File: src/rtl/phase_timer.sv
// Phase timer for the two-road traffic-light controller: times the phase selected by
// the one-hot C1/C2/C3 strobes and returns a 1-clk W1/W2/W3 "phase expired" pulse.
// Ports: clk/reset (sync, active-low); C1..C3 phase select; car2 side-road detector;
//        hold freezes the timer; W1..W3 expiry pulses; count, car_pending, sel_err status.
module phase_timer #(
  parameter int CW = 4,
  parameter int T1 = 8,
  parameter int T2 = 3,
  parameter int T3 = 5
) (
  input  logic          clk,
  input  logic          reset,
  input  logic          C1,
  input  logic          C2,
  input  logic          C3,
  input  logic          car2,
  input  logic          hold,
  output logic          W1,
  output logic          W2,
  output logic          W3,
  output logic [CW-1:0] count,
  output logic          car_pending,
  output logic          sel_err
);

  localparam logic [2:0] SEL_MAIN = 3'b001;
  localparam logic [2:0] SEL_YEL  = 3'b010;
  localparam logic [2:0] SEL_SIDE = 3'b100;

  logic [2:0]    sel;
  logic          entry;
  logic          one_hot;
  logic [CW-1:0] lim_m1;

  logic [2:0]    sel_q, sel_d;
  logic [CW-1:0] count_q, count_d;
  logic          fired_q, fired_d;
  logic [2:0]    w_q, w_d;
  logic          car_pending_q, car_pending_d;
  logic          sel_err_q, sel_err_d;

  always_comb begin
    sel     = {C3, C2, C1};
    entry   = (sel != sel_q);
    one_hot = (sel == SEL_MAIN) || (sel == SEL_YEL) || (sel == SEL_SIDE);

    // Terminal count for the selected phase; illegal selects never reach expiry.
    case (sel)
      SEL_MAIN: lim_m1 = CW'(T1 - 1);
      SEL_YEL:  lim_m1 = CW'(T2 - 1);
      default:  lim_m1 = CW'(T3 - 1);
    endcase

    sel_d         = sel;
    count_d       = count_q;
    fired_d       = fired_q;
    w_d           = 3'b000;
    car_pending_d = car_pending_q;
    sel_err_d     = sel_err_q | ~one_hot;

    // Request latch: entering side-green consumes the request, and wins over a new one.
    if (!hold && car2) car_pending_d = 1'b1;
    if (entry && (sel == SEL_SIDE)) car_pending_d = 1'b0;

    if (sel_err_d) begin
      // Illegal select seen: timer parked at zero, no expiry until reset.
      count_d = '0;
    end else if (entry) begin
      count_d = '0;
      fired_d = 1'b0;
    end else if (!hold) begin
      if (count_q < lim_m1) begin
        count_d = count_q + 1'b1;
      end else if (!fired_q && ((sel != SEL_MAIN) || car_pending_q)) begin
        // One pulse per phase; main green additionally waits for a side request.
        w_d     = sel;
        fired_d = 1'b1;
      end
    end
  end

  always_ff @(posedge clk) begin
    if (!reset) begin
      sel_q         <= 3'b000;
      count_q       <= '0;
      fired_q       <= 1'b0;
      w_q           <= 3'b000;
      car_pending_q <= 1'b0;
      sel_err_q     <= 1'b0;
    end else begin
      sel_q         <= sel_d;
      count_q       <= count_d;
      fired_q       <= fired_d;
      w_q           <= w_d;
      car_pending_q <= car_pending_d;
      sel_err_q     <= sel_err_d;
    end
  end

  assign W1          = w_q[0];
  assign W2          = w_q[1];
  assign W3          = w_q[2];
  assign count       = count_q;
  assign car_pending = car_pending_q;
  assign sel_err     = sel_err_q;

endmodule
File: config.mk
export PLATFORM = asap7
export DESIGN_NAME = phase_timer
export DESIGN_NICKNAME = d
export VERILOG_FILES = /design/src/rtl/phase_timer.sv
export SDC_FILE = /design/constraint.sdc
export NUM_CORES = 1
export LEC_CHECK = 0
export CORE_MARGIN = 1.2
export CORE_UTILIZATION = 45
export CORNER = TC
export CTS_CLUSTER_DIAMETER = 20
export DETAILED_ROUTE_END_ITERATION = 12
export DONT_BUFFER_PORTS = 1
export MAX_ROUTING_LAYER = M5
export SYNTH_ARGS = -nofsm -noshare
export SYNTH_HDL_FRONTEND = slang
export SYNTH_SLANG_ARGS = --single-unit
File: constraint.sdc
# times in ps, capacitances in fF
create_clock -name clk -period 440 [get_ports clk]
set_clock_uncertainty 15 [all_clocks]
set_input_delay 22 -clock clk [delete_from_list [all_inputs] [get_ports clk]]
set_output_delay 22 -clock clk [all_outputs]
set_load 3 [all_outputs]
==> Word-level counts from Yosys, hierarchy flattened <==
Index checks and enable logic that the tools add are counted.
{ "classes": {"mul": 0, "order_cmp": 1, "n_shift": 0, "muxes": 5, "bitwise_logic": 6, "n_div": 0, "n_eq_ne": 7, "n_reduce_logical": 14, "n_addsub": 1} }
{ "op_table": {"columns": ["operator", "count"], "rows": [
  ["$pmux W3 S2", 1],
  ["$reduce_or A6 Y1", 1],
  ["$not A1 Y1", 5],
  ["$add A4 B1 Y4 const B", 1],
  ["$lt A4 B4 Y1", 1],
  ["$mux W1", 4],
  ["$reduce_and A4 Y1", 1],
  ["$eq A3 B1 Y1 const B", 1],
  ["$eq A3 B2 Y1 const B", 1],
  ["$eq A3 B3 Y1 const B", 1],
  ["$logic_and A1 B1 Y1", 3],
  ["$logic_or A1 B1 Y1", 3],
  ["$ne A3 B1 Y1 const B", 1],
  ["$ne A3 B3 Y1", 1],
  ["$reduce_or A3 Y1", 1],
  ["$logic_not A1 Y1", 2],
  ["$ne A2 B1 Y1 const B", 1],
  ["$ne A2 B2 Y1 const B", 1],
  ["$reduce_and A2 Y1", 1],
  ["$reduce_bool A2 Y1", 1],
  ["$reduce_or A2 Y1", 1],
  ["$or A1 B1 Y1", 1]
]} }
{ "word_totals": {"n_memories": 0, "elab_cells": 40, "in_bits": 7, "reg_bits": 13, "out_inout_bits": 9, "mem_bits_rw": 0, "latch_bits": 0, "rom_bits": 0} }

==> Longest topological paths before layout <==
Gate-level depths: netlist of run 1.
{ "depth": {"word_depth": 7, "depth_mapped": 6} }

==> Worst setup path before layout of run 1 <==
OpenSTA, ideal clock, no wires.
{ "synth_path": {"path_kind": "reg-to-reg", "start": "reg count_q[2], in the netlist count[2]", "end": "reg count_q[1], in the netlist count[1]", "stages_incl_launch_ff": 6, "synth_period_minus_slack_ps": 226.0, "arrival_ps": 196.4, "setup_time_ps": 14.6, "t_required_ps": 410.4, "slack_ps": 214.0, "cell_sequence": "DFFHQNx1 > INVx2 > OA21x2 > OR5x1 > XNOR2x1 > AND2x4"} }
{ "synth_between": {"elab_chain_len": 2} }
{ "synth_rtl": {"columns": ["element", "line", "rtl"], "rows": [
  ["from (decl)", "36", "logic [CW-1:0] count_q, count_d;"],
  ["from (signal assigned)", "92", "count_q <= count_d;"],
  ["$lt A4 B4 Y1", "72", "if (count_q < lim_m1) begin"],
  ["$reduce_and A2 Y1 (no line)", null, null]
]} }
Every way passes these cells.
A chain may end at the register's enable or synchronous reset.

==> Worst setup path after layout of run 1 <==
{ "layout_path": {"start": "reg count_q[0], in the netlist count[0]", "end": "reg w_q[2]"} }
{ "layout_between": {"elab_chain_len": 2} }
{ "layout_rtl": {"columns": ["element", "line", "rtl"], "rows": [
  ["$lt A4 B4 Y1", "72", null],
  ["$reduce_or A6 Y1 (no line)", null, null],
  ["to (signal assigned)", "94", "w_q <= w_d;"],
  ["to (decl)", "38", "logic [2:0] w_q, w_d;"]
]} }
Every way passes these cells.

==> results of run 1 <==
==> worst min-delay path, stage by stage <==
cell	delay, ps
BUFx2	15
BUFx2	19
AND2x2	19
==> per-layer routing <==
metal | vias to the layer above | track usage (%)
M3 | 34 | 9.25
M4 | 12 | 1.71
M6 | 0 | -
M2 | 299 | 8.00
M1 | 247 | -
M5 | 0 | 2.63
M7 | - | -
==> layout by cell type (no fill, tap or decap) <==
cell	instances
BUFx2	20
INVx1	14
DFFHQNx1	13
AND2x2	7
AND3x1	4
NOR2x1	3
OA21x2	3
XOR2x2	3
NAND2x1	3
AND3x2	2
OR3x1	2
INVx2	1
XNOR2x2	1
OR4x1	1
AOI21x1	1
OR3x2	1
OA211x2	1
AND5x2	1
AOI221x1	1
OR5x1	1
XNOR2x1	1
AND2x4	1
OAI21x1	1
==> power breakdown <==
| group | switching [mW] | internal, mW |
|---|---|---|
| logic | 0.00407 | 0.00478 |
| clock network | 0.0110 | 0.00923 |
| registers | 0.000426 | 0.0355 |
| total | 0.0155 | 0.0495 |
==> worst min-delay path by stage <==
stage           from  cells past startpoint        to
2_1_floorplan  reset                      1  sel_q[0]
3_3_place_gp   reset                      1  sel_q[2]
3_5_place_dp   reset                      1  sel_q[2]
4_1_cts           C2                      3    w_q[1]
5_1_grt           C2                      3    w_q[1]
6_report          C2                      3    w_q[1]
==> layout make-up <==
cell class / count / area (um^2) / area share (%)
Multi-Input combinational cell: 38 / 4.30 / 38.8
Timing Repair Buffer: 16 / 1.17 / 10.5
Inverter: 15 / 0.671 / 6.04
Sequential cell: 13 / 3.79 / 34.2
Tap cell: 30 / 0.875 / 7.88
Clock buffer: 4 / 0.292 / 2.63
==> flip-flops by register name, indices dropped and copies added, names as in the netlist <==
name,count
w_q,3
count,4
fired_q,1
sel_err,1
car_pending,1
sel_q,3
==> what timing repair did <==
item,CTS,global route
hold buffers,16,0
setup buffers,0,0
endpoints found under the hold margin,13,0
==> stage by stage <==
stage          std cells  area [um^2]  power [mW]
5_1_grt              116         11.1      0.0671
3_5_place_dp          96         9.64      0.0434
2_1_floorplan         67         8.91      0.0436
6_report             116         11.1      0.0650
3_3_place_gp          96         9.64      0.0434
4_1_cts              116         11.1      0.0655
==> cells by family (layout without fill, tap and decap cells) <==
| kind of cell | after synthesis | after routing | share of synthesized area [%] |
|---|---|---|---|
| flip-flops | 13 | 13 | 42.6 |
| XOR/XNOR | 5 | 5 | 9.17 |
| AND/OR/NAND/NOR | 26 | 26 | 29.5 |
| AO/OA/AOI/OAI | 7 | 7 | 9.66 |
| buffers and inverters | 16 | 35 | 9.17 |
==> summary.txt, run 1 <==
PD cells = 5860 mW/mm^2
CTS tree = done
fmax = 4030 MHz
wire per inst = 1.32 um
Post-synth top flop = DFFHQNx1
gr ovfl total = 0
relative slew slack = 84.4%
share of cells above drive strength 1 = 47.7%
top cells by count, synth = INVx1 (14), DFFHQNx1 (13), AND2x2 (7)
final count of pins violating max slew = 0
Cells after Synth = 67
Setup-failing EPs final = 0
Iter 0 DRT Violations = 5
detailed placement HPWL = 109 um
RSZ-0062 raised after global routing = false
Worst EP required = 458 ps
DR DRC count = 0
Filler Cells Inserted = 109
crit path max-delay cell type = DFFHQNx1
peak supply drop = 0.00182 V
CP Launch Type = flip-flop
routed wire length = 153 um
Max Root-Sink Buffers = 2
Fin Setup TNS = 0 ps
clk root buf = BUFx2
CP Cell Sequence = OR3x1 > NAND2x1 > OR3x2 > AND5x2 > AND2x2 > BUFx2
Die W = 6.85 um
M2 Routed Length = 57 um
pre-CTS setup slack = 205 ps
reg-to-reg slack, setup = 192 ps
register bit total from synthesis = 13
Leakage = 9.32 nW
max layer used = M5
Final Hold Fails = 0
status = complete, no violations
Reg2Reg Depth = 6
critical-path maximum fanout = 4
asr flop ratio synth = 0%
count of cell types in the netlist = 23
Post-Synthesis Net Count = 74
vias per std cell = 5.10
CTS HTree Levels = 1
FF-to-FF Start = count[0]
Final Critical Period = 248 ps
Slew @ Worst Pin = 49.8 ps
Fin Hold WS = 3.18 ps
latest clock arrival within the worst-skew pair = 41 ps
final core occ = 62.6%
synthesis-to-layout area growth = 24.6%
Seq/Total Area, Yosys = 42.6%
CTS sink cnt = 13
critical path arrival = 266 ps
total CTS buffers = 3
post_cts resized = 0
port bufs = 0
syn_area_per_cell = 0.133 um^2
Final Cycle Share = 56.4%
# diodes = 0
most common cell in the netlist = INVx1
Setup CP Type = flip-flop to flip-flop
die extent in y = 6.85 um
Worst Setup SP = count[0]
WP depth = 6
first-pass GRT wire length = 263 um
HP Class = input port to flip-flop
synth warn = 1
setup ws final = 192 ps
Crit path max-delay family = simple AND/OR/NAND/NOR gates
Clock Pin Slew Worst Setup and Hold Paths = 24 ps
Core Rows = 15
M4 WL post-DR = 11 um
Layout Nets = 94
Antenna Violating Nets Remaining = 0
via count of the first global-routing pass = 630
Initial Util = 50.3%
Final GP Congestion = 0.465
largest net degree at the start of global routing = 8
vias = 592
Max stage delay on crit path = 67 ps
area leader, netlist = DFFHQNx1
share of the synthesized area in the top cell type = 42.6%
iteration count of the initial detailed-routing pass = 2
io pins = 16
worst setup path endpoint = w_q[2]
GRT Overall Usage = 5.76%
Critical R2R Capture = w_q[2]
Buf/Inv on CP = 1
M3 WL = 73 um
nature of the critical path endpoint = flip-flop
largest cells by area after synthesis = DFFHQNx1 (43%), AND2x2 (6.9%), INVx1 (6.9%)
Core ar. = 17.7 um^2
die area = 46.9 um^2
Mapped Area = 8.91 um^2
max cap viols = 0
No activity file was read; power rests on OpenSTA's default activity.
==> run 2, diff against run 1 <==
==> constraint.sdc (replaced) <==
# times in ps, capacitances in fF
create_clock -name clk -period 200 [get_ports clk]
set_clock_uncertainty 15 [all_clocks]
set_input_delay 10 -clock clk [delete_from_list [all_inputs] [get_ports clk]]
set_output_delay 10 -clock clk [all_outputs]
set_load 3 [all_outputs]
==> summary.txt, run 2 (synthesis gave the netlist of run 1 again) <==
Initial Util = 50.3% (unchanged)
pre-CTS setup slack = -22.0 ps (was 205 ps)
most common cell after layout, fill and taps aside = BUFx2 (unchanged)
final count of pins violating max slew = 0 (unchanged)
port bufs = 0 (unchanged)
wire per inst = 1.30 um (was 1.32 um)
largest net degree at the start of global routing = 9 (was 8)
die area = 46.9 um^2 (unchanged)
detailed placement HPWL = 111 um (was 109 um)
latest clock arrival within the worst-skew pair = 43 ps (was 41 ps)
iteration count of the initial detailed-routing pass = 2 (unchanged)
# diodes = 0 (unchanged)
relative slew slack = 86.2% (was 84.4%)
Layout Nets = 105 (was 94)
Antenna Violating Nets Remaining = 0 (unchanged)
DR DRC count = 0 (unchanged)
commonest cells after routing, fill and taps aside = BUFx2 (23), DFFHQNx1 (13), INVx1 (11), AND2x2 (6), BUFx3 (6) (was BUFx2 (20), INVx1 (14), DFFHQNx1 (13), AND2x2 (7), AND3x1 (4))
Iter 0 DRT Violations = 4 (was 5)
total CTS buffers = 3 (unchanged)
failing checks = negative setup slack
RSZ-0062 raised after global routing = true (was false)
critical-path maximum fanout = 3 (was 4)
vias = 643 (was 592)
CTS tree = done (unchanged)
io pins = 16 (unchanged)
Final Cycle Share = 111% (was 56.4%)
gr ovfl total = 0 (unchanged)
share of cells above drive strength 1 = 57.7% (was 47.7%)
HP Class = input port to flip-flop (unchanged)
number of flip-flops in the largest register = 4 (unchanged)
Slew @ Worst Pin = 44.2 ps (was 49.8 ps)
Core Rows = 15 (unchanged)
CTS sink cnt = 13 (unchanged)
Setup-failing EPs final = 7 (was 0)
Fin Hold WS = 4.20 ps (was 3.18 ps)
die extent in y = 6.85 um (unchanged)
Clock Pin Slew Worst Setup and Hold Paths = 26 ps (was 24 ps)
status = finished with violations (was complete, no violations)
vias per std cell = 5.06 (was 5.10)
Setup CP Type = flip-flop to flip-flop (unchanged)
Worst EP required = 229 ps (was 458 ps)
PD cells = 13200 mW/mm^2 (was 5860 mW/mm^2)
synthesis-to-layout area growth = 40.6% (was 24.6%)
Leakage = 11.8 nW (was 9.32 nW)
first-pass GRT wire length = 273 um (was 263 um)
CTS HTree Levels = 1 (unchanged)
max cap viols = 0 (unchanged)
total power = 0.166 mW (was 0.0650 mW)
clk root buf = BUFx2 (unchanged)
Post-Layout Cell Count = 127 (was 116)
nature of the critical path endpoint = flip-flop (unchanged)
routed wire length = 165 um (was 153 um)
Final Critical Period = 222 ps (was 248 ps)
cell total after placement = 103 (was 96)
Core ar. = 17.7 um^2 (unchanged)
fmax = 4510 MHz (was 4030 MHz)
Final GP Congestion = 0.450 (was 0.465)
GRT Overall Usage = 5.96% (was 5.76%)
Die W = 6.85 um (unchanged)
critical path arrival = 251 ps (was 266 ps)
CP Launch Type = flip-flop (unchanged)
setup ws final = -21.9 ps (was 192 ps)
Max Root-Sink Buffers = 2 (unchanged)
Final Hold Fails = 0 (unchanged)
peak supply drop = 0.00453 V (was 0.00182 V)
via count of the first global-routing pass = 657 (was 630)
==> run 2: cell count changes in the layout (fill, tap and decap cells not counted), sizes merged <==
cell	delta
BUF	+11
==> run 2: per-stage QoR <==
step | setup TNS, ps | util, % | area (um^2)
floorplan | -119 | - | 9.04
global placement | -125 | 58.6 | 10.4
detailed placement | -132 | 58.6 | 10.4
CTS | -108 | 69.8 | 12.4
global route | -158 | 70.7 | 12.5
finish | -117 | 70.7 | 12.5
==> run 2: cell type report <==
cell class	instances	area, um^2
Clock buffer	4	0.423
Fill cell	90	5.19
Inverter	15	0.729
Multi-Input combinational cell	38	4.58
Sequential cell	13	3.79
Tap cell	30	0.875
Timing Repair Buffer	27	2.13
==> run 2: layer usage <==
layer / up-vias / track usage (%) / wire length [um]
M3: 30 / 9.06 / 76
M1: 269 / - / -
M2: 331 / 8.48 / 66
M7: - / - / 0
M5: 0 / 2.55 / 9
M6: 0 / - / 0
M4: 13 / 2.40 / 12
==> run 2: worst max-delay path, cell delays in order (launching register included) <==
cell and delay [ps]:
DFFHQNx1 64, BUFx3 24, AOI21x1 11, OR5x1 59
XNOR2x1 29, AND2x4 21
==> run 2: worst paths after layout <==
path | from | to | slack (ps) | cells past startpoint
setup reg to reg | count[2] | count[1] | -22 | 5
hold / removal | reset | sel_err | 4 | 4
hold reg to reg | sel_err | sel_err | 62 | 2
setup / recovery | count[2] | count[1] | -22 | 5
==> run 2: what timing repair did <==
item,in CTS,in global routing
hold buffers,20,0
gates cloned,0,0
endpoints found under the setup margin,8,10
pin swaps,7,6
hold endpoints to repair,13,0
gates resized for setup,1,5
setup buffers,0,1
==> run 2: power by group <==
group	internal (mW)	switching, mW
Clock	0.0362	0.0264
Sequential	0.0780	0.000947
Combinational	0.0134	0.0107
Total	0.128	0.0381
==> run 3, diff against run 2 <==
==> constraint.sdc (replaced) <==
# times in ps, capacitances in fF
create_clock -name clk -period 203 [get_ports clk]
set_clock_uncertainty 15 [all_clocks]
set_input_delay 10.15 -clock clk [delete_from_list [all_inputs] [get_ports clk]]
set_output_delay 10.15 -clock clk [all_outputs]
set_load 3 [all_outputs]
==> summary.txt, run 3 (synthesis gave the netlist of run 1 again) <==
Buf/Inv on CP = 1 (unchanged)
RSZ-0062 raised after global routing = true (unchanged)
commonest cells after routing, fill and taps aside = BUFx2 (23), INVx1 (13), DFFHQNx1 (13), BUFx3 (9), AND2x2 (7) (was BUFx2 (23), DFFHQNx1 (13), INVx1 (11), AND2x2 (6), BUFx3 (6))
Crit path max-delay family = simple AND/OR/NAND/NOR gates (unchanged)
critical path arrival = 249 ps (was 251 ps)
largest net degree at the start of global routing = 9 (unchanged)
share of cells above drive strength 1 = 56.6% (was 57.7%)
Final GP Congestion = 0.490 (was 0.450)
fmax = 4440 MHz (was 4510 MHz)
HP Class = input port to flip-flop (unchanged)
PD cells = 13100 mW/mm^2 (was 13200 mW/mm^2)
Final Hold Fails = 0 (unchanged)
# diodes = 0 (unchanged)
final count of pins violating max slew = 0 (unchanged)
CP Cell Sequence = BUFx3 > AOI21x1 > OR5x1 > XNOR2x1 > AND2x4 (unchanged)
CTS sink cnt = 13 (unchanged)
CTS HTree Levels = 1 (unchanged)
Slew @ Worst Pin = 38.7 ps (was 44.2 ps)
CTS tree = done (unchanged)
cell total after placement = 105 (was 103)
max cap viols = 0 (unchanged)
Setup-failing EPs final = 7 (unchanged)
die area = 46.9 um^2 (unchanged)
GRT Overall Usage = 6.02% (was 5.96%)
status = finished with violations (unchanged)
wire per inst = 1.26 um (was 1.30 um)
Clock Pin Slew Worst Setup and Hold Paths = 28 ps (was 26 ps)
most common cell after layout, fill and taps aside = BUFx2 (unchanged)
Leakage = 11.7 nW (was 11.8 nW)
relative slew slack = 87.9% (was 86.2%)
io pins = 16 (unchanged)
Initial Util = 50.3% (unchanged)
Fin Setup TNS = -116 ps (was -117 ps)
critical-path maximum fanout = 3 (unchanged)
port bufs = 0 (unchanged)
Worst EP required = 226 ps (was 229 ps)
Final Cycle Share = 111% (about the same)
setup ws final = -22.1 ps (was -21.9 ps)
first-pass GRT wire length = 279 um (was 273 um)
total CTS buffers = 3 (unchanged)
Post-Layout Cell Count = 129 (was 127)
via count of the first global-routing pass = 668 (was 657)
Antenna Violating Nets Remaining = 0 (unchanged)
nature of the critical path endpoint = flip-flop (unchanged)
gr ovfl total = 0 (unchanged)
vias = 615 (was 643)
Iter 0 DRT Violations = 21 (was 4)
Core Rows = 15 (unchanged)
Setup CP Type = flip-flop to flip-flop (unchanged)
pre-CTS setup slack = -19.6 ps (was -22.0 ps)
clk root buf = BUFx2 (unchanged)
Die W = 6.85 um (unchanged)
DR DRC count = 0 (unchanged)
Fin Hold WS = 1.22 ps (was 4.20 ps)
final core occ = 70.8% (was 70.7%)
synthesis-to-layout area growth = 40.8% (was 40.6%)
vias per std cell = 4.77 (was 5.06)
crit path max-delay cell type = DFFHQNx1 (unchanged)
Final Critical Period = 225 ps (was 222 ps)
peak supply drop = 0.00555 V (was 0.00453 V)
CP Launch Type = flip-flop (unchanged)
Core ar. = 17.7 um^2 (unchanged)
Max Root-Sink Buffers = 2 (unchanged)
number of flip-flops in the largest register = 4 (unchanged)
routed wire length = 162 um (was 165 um)
latest clock arrival within the worst-skew pair = 43 ps (about the same)
detailed placement HPWL = 115 um (was 111 um)
Max stage delay on crit path = 65 ps (was 64 ps)
Layout Nets = 107 (was 105)
iteration count of the initial detailed-routing pass = 3 (was 2)
die extent in y = 6.85 um (unchanged)
failing checks = negative setup slack (unchanged)
## run 3: final cells by class
| type | instances | area (um^2) |
|---|---|---|
| fillers | 100 | 5.18 |
| multi-input cells | 38 | 4.52 |
| flip-flops and latches | 13 | 3.79 |
| repair buffers | 29 | 2.25 |
| well taps | 30 | 0.875 |
| inverters | 15 | 0.685 |
| clock buffers | 4 | 0.423 |
## run 3: final timing paths
check	depth (start not counted)	from	to	slack, ps
worst max-delay path	5	count[2]	count[1]	-22
worst min-delay path	4	reset	sel_err	1
worst max register to register	5	count[2]	count[1]	-22
worst min register to register	2	car_pending	car_pending	61
## run 3: through the flow
stage	instance area, um^2	total power, mW
floorplan	8.92	0.0945
global placement	10.4	0.0966
detailed placement	10.4	0.0966
CTS	12.5	0.165
global route	12.5	0.169
finish	12.5	0.164
## run 3: layer usage
layer / vias to the layer above / wire length [um] / track usage [%]
M7: - / 0 / -
M6: 0 / 0 / -
M5: 0 / 6 / 1.49
M4: 6 / 15 / 3.00
M3: 28 / 70 / 9.06
M2: 308 / 69 / 9.08
M1: 273 / - / -
## run 3: what timing repair did
action | CTS | global route
setup buffers | 0 | 0
pin swaps | 5 | 7
hold buffers | 20 | 0
resized for setup | 3 | 0
endpoints found under the setup margin | 8 | 8
cloned | 0 | 0
hold endpoints to repair | 13 | 0
## run 3: power breakdown
part,total [mW],switching [mW],internal [mW]
combinational,0.0248,0.0106,0.0141
clock,0.0615,0.0258,0.0357
sequential,0.0779,0.000998,0.0769
## run 3: worst register-to-register path, stage delays in order (launching register included)
cell	delay (ps)
DFFHQNx1	65
BUFx3	24
AOI21x1	10
OR5x1	59
XNOR2x1	28
AND2x4	20
